==> src/rtl/dp_ir_ctl.sv <==
// JTAG instruction register for the debug port: capture/shift stage, update stage and a
// shift-length monitor, all clocked by iclk and advanced by single-cycle TCK edge strobes.
module dp_ir_ctl #(
   parameter int unsigned        IR_W   = 8,
   parameter logic [IR_W-1:0]    RST_IR = IR_W'('h55)
) (
   input  logic            iclk,
   input  logic            ireset,
   input  logic            tck_re,
   input  logic            tck_fe,
   input  logic            tlr,
   input  logic            capture_ir,
   input  logic            shift_ir,
   input  logic            update_ir,
   input  logic            sdi,
   output logic            sdo,
   output logic            sdo_en,
   input  logic [IR_W-1:0] pdi,
   output logic [IR_W-1:0] pdo,
   output logic            upd_stb,
   output logic            bypass,
   output logic            len_err
);

   localparam int unsigned       CNT_W    = $clog2(IR_W + 2);
   localparam logic [CNT_W-1:0]  CNT_MAX  = CNT_W'(IR_W + 1);
   localparam logic [CNT_W-1:0]  CNT_FULL = CNT_W'(IR_W);

   logic [IR_W-1:0]  sr_q, sr_d;
   logic [CNT_W-1:0] cnt_q, cnt_d;
   logic             sdo_q, sdo_d;
   logic             sdo_en_q, sdo_en_d;
   logic [IR_W-1:0]  pdo_q, pdo_d;
   logic             upd_stb_q, upd_stb_d;
   logic             len_err_q, len_err_d;
   logic [IR_W-1:0]  cap_val;

   // Low two bits of the captured value are the fixed 2'b01 JTAG pattern.
   always_comb begin
      cap_val      = pdi;
      cap_val[1:0] = 2'b01;
   end

   // TAP state levels are resolved tlr > capture > shift > update; falling-edge
   // actions read sr_q so a coincident rising edge cannot affect them.
   always_comb begin
      sr_d      = sr_q;
      cnt_d     = cnt_q;
      sdo_d     = sdo_q;
      sdo_en_d  = sdo_en_q;
      pdo_d     = pdo_q;
      upd_stb_d = 1'b0;
      len_err_d = len_err_q;

      if (tlr) begin
         pdo_d     = RST_IR;
         len_err_d = 1'b0;
         sdo_en_d  = 1'b0;
      end else begin
         if (tck_re) begin
            if (capture_ir) begin
               sr_d  = cap_val;
               cnt_d = '0;
            end else if (shift_ir) begin
               sr_d = {sdi, sr_q[IR_W-1:1]};
               if (cnt_q != CNT_MAX) begin
                  cnt_d = cnt_q + 1'b1;
               end
            end
         end

         if (tck_fe) begin
            if (capture_ir) begin
               sdo_en_d = 1'b0;
            end else if (shift_ir) begin
               sdo_d    = sr_q[0];
               sdo_en_d = 1'b1;
            end else begin
               sdo_en_d = 1'b0;
               if (update_ir) begin
                  pdo_d     = sr_q;
                  upd_stb_d = 1'b1;
                  len_err_d = (cnt_q != CNT_FULL);
               end
            end
         end
      end
   end

   always_ff @(posedge iclk) begin
      if (ireset) begin
         sr_q      <= '0;
         cnt_q     <= '0;
         sdo_q     <= 1'b0;
         sdo_en_q  <= 1'b0;
         pdo_q     <= RST_IR;
         upd_stb_q <= 1'b0;
         len_err_q <= 1'b0;
      end else begin
         sr_q      <= sr_d;
         cnt_q     <= cnt_d;
         sdo_q     <= sdo_d;
         sdo_en_q  <= sdo_en_d;
         pdo_q     <= pdo_d;
         upd_stb_q <= upd_stb_d;
         len_err_q <= len_err_d;
      end
   end

   assign sdo     = sdo_q;
   assign sdo_en  = sdo_en_q;
   assign pdo     = pdo_q;
   assign upd_stb = upd_stb_q;
   assign len_err = len_err_q;
   assign bypass  = &pdo_q;

endmodule

==> config.mk <==
export PLATFORM = ihp-sg13g2
export DESIGN_NAME = dp_ir_ctl
export DESIGN_NICKNAME = d
export VERILOG_FILES = /design/src/rtl/dp_ir_ctl.sv
export SDC_FILE = /design/constraint.sdc
export NUM_CORES = 1
export LEC_CHECK = 0
export BUFFER_PORTS_ARGS = -buffer_cell sg13g2_buf_2
export CAP_MARGIN = 20
export CELL_PAD_IN_SITES_DETAIL_PLACEMENT = 1
export CELL_PAD_IN_SITES_GLOBAL_PLACEMENT = 1
export CORE_MARGIN = 17
export CORE_UTILIZATION = 38
export CTS_BUF_LIST = sg13g2_buf_16
export DETAILED_ROUTE_END_ITERATION = 7
export GPL_ROUTABILITY_DRIVEN = 0
export PLACE_DENSITY_LB_ADDON = 0.12
export SYNTH_ARGS = -nofsm -noshare
export SYNTH_HDL_FRONTEND = slang
export SYNTH_SLANG_ARGS = --single-unit
==> constraint.sdc <==
create_clock -name iclk -period 0.8 [get_ports iclk]
set_input_delay 0.08 -clock iclk [delete_from_list [all_inputs] [get_ports iclk]]
set_output_delay 0.08 -clock iclk [all_outputs]
set_load 0.05 [all_outputs]
==> results of run 1 <==
cells in the mapped netlist (all sizes together):
cell	instances
nand3	6
nand3b	2
dfrbpq	24
nor4	1
tiehi	1
mux2	7
or2	1
o21ai	5
a21oi	12
nand2b	4
buf	6
and3	1
nor3	8
nor2	21
or3	2
nand4	3
nand2	19
nor2b	5
sequential cells by signal, indices dropped and copies added (netlist names):
name / cells
sdo: 1
len_err: 1
upd_stb: 1
sdo_en: 1
sr_q: 8
pdo: 8
cnt_q: 4
layout make-up:
| type | instances | area [um2] | area share |
|---|---|---|---|
| Timing Repair Buffer | 48 | 455.4 | 0.1532 |
| Sequential cell | 24 | 1183 | 0.3980 |
| Multi-Input combinational cell | 97 | 932.6 | 0.3138 |
| Tie cell | 24 | 174.2 | 0.05861 |
| Clock buffer | 5 | 226.8 | 0.07631 |
through the flow:
stage,power [uW],setup slack [ns],utilization,area [um2]
2_1_floorplan,1768,0.01087,-,2368
3_3_place_gp,1835,-0.02727,0.4992,2702
3_5_place_dp,1841,-0.04876,0.4992,2702
4_1_cts,3100,0.001716,0.5474,2963
5_1_grt,3172,-0.04054,0.5491,2972
6_report,3087,0.04543,0.5491,2972
per-layer routing:
layer / global-route usage / wire length, um / part of all wire
Metal5: 0 / 0 / 0
Metal2: 0.1603 / 2826 / 0.63
Metal4: 0 / 73 / 0.016
Metal3: 0.07041 / 1621 / 0.36
worst paths after layout:
check / from / end / cells after the start
max: pdo[7]$_SDFFE_PP0P_ / bypass / 3
min: tck_fe / sdo_en$_SDFFE_PP0P_ / 3
max reg2reg: cnt_q[0]$_SDFFE_PP0P_ / cnt_q[2]$_SDFFE_PP0P_ / 4
min reg2reg: sr_q[7]$_SDFFE_PP0P_ / pdo[7]$_SDFFE_PP0P_ / 2
critical path, stage by stage (launching register included):
cell and delay (ns):
dfrbpq_1 0.19, nand4_1 0.14, nor2_2 0.10, buf_8 0.11
where the power goes:
group,switching [uW],internal [uW],total (uW)
Combinational,100,82.2,182
Sequential,14.8,1640,1650
Clock,344,909,1250
Total,458,2630,3090
logic make-up (layout without fill, tap and decap cells):
kind of cell	after synthesis	in the layout	synth area share
and+or+nand+nor	73	73	0.2948
DFF	24	24	0.5351
AOI/OAI and AO/OA	17	17	0.07019
muxes	7	7	0.05780
buffers and inverters	6	53	0.03881
other	1	24	0.003303
what timing repair did:
action / 4_1_cts / 5_1_grt
setup buffers: 2 / 1
resized for setup: 5 / 1
setup endpoints to repair: 1 / 2
hold endpoints to repair: 0 / 0
pin swaps: 2 / 3
==> summary.txt, run 1 <==
Layout
  – Final std cells w/o fill: 198
  – Most frequent cells in the layout: buf_2, tiehi, dfrbpq_1, nand2_1, nor2_1
  – # fillers: 367
  – Nets: roughly 220
  – Most common cell after layout, fill and taps aside: buf_2
  – Antenna Cells: 0
  – Share of post-route cells with drive strength above 1: 0.2424
  – Area growth from synthesis to layout: 35.26%

Clock network
  – Clock Tree Root: buf_16
  – CTS tree: built
  – CTS Buf Count: 5
  – Hold_buf cts: 0
  – Worst-case clock buffer depth: 2
  – CTS sink cnt: 24
  – H-tree level count: 2
  – Clock Latency Late Sink: 0.13 ns
  – Clk pin slew, worst setup/hold paths: roughly 0.020 ns

Logic synthesis
  – Post-Syn Area: 2197 um2
  – Yosys warns: 1
  – Area leader, netlist: dfrbpq_1
  – Top-area cell type share of the netlist area: 0.5351
  – Post-Synthesis Cells: 128
  – Syn_area_per_cell: 17.17 um2
  – Synth cell types: 24
  – Synth top area cells: dfrbpq_1, nand2_1, nor2_1
  – Sequential share of the synthesized area: 0.5351
  – Synth Register Bits: 24

STA
  – Worst slew pin tran: 0.1614 ns
  – Fin. Hold Viols: 0
  – Fin Setup TNS: 0 ns
  – Max-fanout violation count: 0
  – RSZ-0062 raised after global routing: true
  – Clk_skew: 0.0009689 ns
  – Hold slack: 0.1621 ns
  – Tmin final: around 0.75 ns
  – Final setup violation count: 0
  – Slew headroom: 0.9356
  – Max Fclk: 1325 MHz
  – Final Slew Violations: 0
  – Tcrit/Tclk final: 0.9432

Setup path
  – CP startpoint kind: flip-flop
  – Critical Path AT: 0.67 ns
  – Crit path kind: reg2out
  – Reg2reg setup slack: 0.06 ns
  – Critical path peak fanout: 3
  – CP Capture Type: primary output
  – Crit path required time: between 0.7 and 0.8 ns

Placed design
  – # port buffers: 27
  – Detailed placer's ending HPWL: 3580 um
  – Inst Count DP: between 150 and 200

Global routing
  – Antenna violations before repair: 0
  – Grt total ovfl: 0
  – Pin count of the biggest net entering global routing: 9
  – Number of global-route vias before repair: 1098
  – GRT Util Overall: 0.05468
  – First-pass GRT wire length: 7293 um

Die
  – Standard-cell rows: 19
  – Io pins: 30
  – Die Ht: 110.0 um
  – Initial Utilization: 0.4060
  – Num tapcells: 0
  – Total core area: 5412 um2
  – Chip width: about 110 um
  – Die area: 12110 um2

Run
  – Max Cap Viol: 0

Routing
  – Initial DRC count: 52
  – Detailed Routing Iterations Pass 1: 4
  – Routed WL: 4521 um
  – Avg WL per Cell: 22.83 um
  – Routed Antenna Nets: 0
  – Via Count: 1024
  – DRC Markers: 0
  – Vias per cell: 5.172

Run status
  – Status: complete, no violations

Power and ir drop
  – Maximum vdd drop: between 9 and 10 mV
  – PwrDens: a little over 1000 nW/um2
  – LEAKAGE: roughly 0.15 uW

Min path
  – Hold Crit Class: in2reg
(Power assumes the default switching activity.)
==> run 2: changes to the inputs <==
Settings changed: CELL_PAD_IN_SITES_DETAIL_PLACEMENT 1 to default, CELL_PAD_IN_SITES_GLOBAL_PLACEMENT 1 to default, CORE_UTILIZATION 38 to 40.
==> summary.txt, run 2 (synthesis gave the netlist of run 1 again) <==
Setup path
  – CP startpoint kind: flip-flop
  – Critical path peak fanout: 5
  – Crit path kind: reg2reg
  – Critical Path AT: 0.76 ns
  – Reg2reg setup slack: 0.04 ns
  – CP Capture Type: flip-flop
  – Crit path required time: ~0.80 ns
  – Worst r2r src: cnt_q[1]$_SDFFE_PP0P_
  – Reg-to-reg critical path endpoint: cnt_q[0]$_SDFFE_PP0P_
  – Worst Setup SP: cnt_q[1]$_SDFFE_PP0P_
  – R2R cell count: 4

Min path
  – Hold Crit Class: in2reg
  – Hold Startpoint: ireset
  – Worst hold endpoint: sdo$_SDFFE_PP0P_
  – Hold depth: 2

Global routing
  – Global Route Metal4 Usage: 0
  – Pin count of the biggest net entering global routing: 9
  – Grt total ovfl: 0
  – Number of global-route vias before repair: around 1100
  – Antenna violations before repair: 0
  – GRT Metal2 Usage: 0.1390
  – Routing usage on Metal3: 0.07160
  – GRT Util Overall: 0.05033
  – Gr busiest metal: Metal2
  – First-pass GRT wire length: 6638 um

Die
  – Die Ht: roughly 110 um
  – Die area: 11690 um2
  – Num tapcells: 0
  – Chip width: 108.1 um
  – Io pins: 30
  – Total core area: 5274 um2
  – Initial Utilization: 0.4166
  – Standard-cell rows: 19

Run status
  – Status: complete, no violations

Routing
  – Metal2 wire length: between 2000 and 2500 um
  – Detailed Routing Iterations Pass 1: 4
  – Routed Antenna Nets: 0
  – Initial DRC count: 26
  – Vias per cell: 5.267
  – Routed WL: between 4000 and 5000 um
  – Via Count: just over 1000
  – DRC Markers: 0
  – Metal3 WL post-DR: 1601 um
  – Avg WL per Cell: 20.99 um
  – Routed wl Metal4: around 50 um

Clock network
  – H-tree level count: 2
  – Clock Tree Root: buf_16
  – CTS sink cnt: 24
  – Clk pin slew, worst setup/hold paths: 0.02 ns
  – CTS Buf Count: 5
  – CTS tree: built
  – Clock Latency Late Sink: 0.13 ns
  – Hold_buf cts: 0
  – Worst-case clock buffer depth: 2

Placed design
  – # port buffers: 27
  – DP Area: 2673 um2
  – Inst Count DP: 187
  – Detailed placer's ending HPWL: 3229 um

STA
  – Final setup violation count: 0
  – Tmin final: 0.7590 ns
  – Max Fclk: 1318 MHz
  – Slew headroom: 0.9207
  – Hold slack: 0.1369 ns
  – Worst slew pin tran: 0.1988 ns
  – Max-fanout violation count: 0
  – Fin Setup TNS: 0 ns
  – Tcrit/Tclk final: 0.9487
  – Fin. Hold Viols: 0
  – Final Slew Violations: 0
  – Clk_skew: approximately 0.0014 ns

Run
  – Max Cap Viol: 0

Power and ir drop
  – PwrDens: 1047 nW/um2
  – Maximum vdd drop: 6.091 mV
  – Sw Share: 0.1485
  – Share of total power in the clock network: 0.408
  – Net Sw Power: about 460 uW
  – Internal power: 2625 uW
  – Comb pwr share: 0.057
  – LEAKAGE: around 0.16 uW
  – Flop pwr share: 0.535

Layout
  – Footprint of the multi-input gates: 938.0 um2
  – FF+latch area: between 1000 and 1500 um2
  – Area growth from synthesis to layout: 33.94%
  – Final Cell Area: roughly 3000 um2
  – Share of post-route cells with drive strength above 1: 0.2410
  – Antenna Cells: 0
  – Final std cells w/o fill: 195
  – Final Util: 0.5580
  – # fillers: 309
  – Most frequent cells in the layout: buf_2, tiehi, dfrbpq_1, nand2_1, nor2_1
  – Nets: 214
  – Most common cell after layout, fill and taps aside: buf_2
[run 2: changes by cell type in the layout (fill, tap and decap cells not counted), sizes merged]
| cell | change |
|---|---|
| buf | -3 |
[run 2: area by class of cell]
type,instances,area share
repair buffers,45,0.1449
multi-input cells,97,0.3187
clock buffers,5,0.07707
tie cells,24,0.05919
flip-flops and latches,24,0.4001
[run 2: metal layers]
metal | vias up | part of all wire
Metal5 | - | 0
Metal2 | 447 | 0.60
Metal4 | 0 | 0.012
Metal3 | 14 | 0.39
Metal1 | 566 | -
[run 2: metrics by stage]
| stage | total power, uW | worst slack (ns) |
|---|---|---|
| after floorplan | 1768 | 0.01087 |
| after global placement | 1829 | 0.003198 |
| after detailed placement | 1833 | -0.03757 |
| after CTS | 3099 | 0.01136 |
| after global routing | 3172 | -0.02595 |
| final | 3083 | 0.04103 |
[run 2: timing repair]
action,4_1_cts,5_1_grt
pin swaps,0,4
resized for setup,1,3
setup endpoints to repair,1,3
setup buffers,0,3
[run 2: critical path: stages, from the launching register on]
cell and delay [ns]:
dfrbpq_2 0.19, nand2b_2 0.11, o21ai_1 0.13, nand2b_1 0.09
a21oi_1 0.09
[run 2: worst max path at each step]
stage                       endpoint  cells after the start
4_1_cts                       bypass                      3
3_3_place_gp     pdo[4]$_SDFFE_PP1P_                      6
5_1_grt        cnt_q[0]$_SDFFE_PP0P_                      4
2_1_floorplan                 bypass                      2
6_report       cnt_q[0]$_SDFFE_PP0P_                      4
3_5_place_dp     pdo[4]$_SDFFE_PP1P_                      6
[run 2: power by group through the flow]
stage / combinational [uW] / sequential (uW) / clock, uW
after floorplan: 102 / 1670 / 0
after global placement: 167 / 1660 / 0
after detailed placement: 171 / 1660 / 0
after CTS: 173 / 1650 / 1270
after global routing: 194 / 1650 / 1320
final: 175 / 1650 / 1260
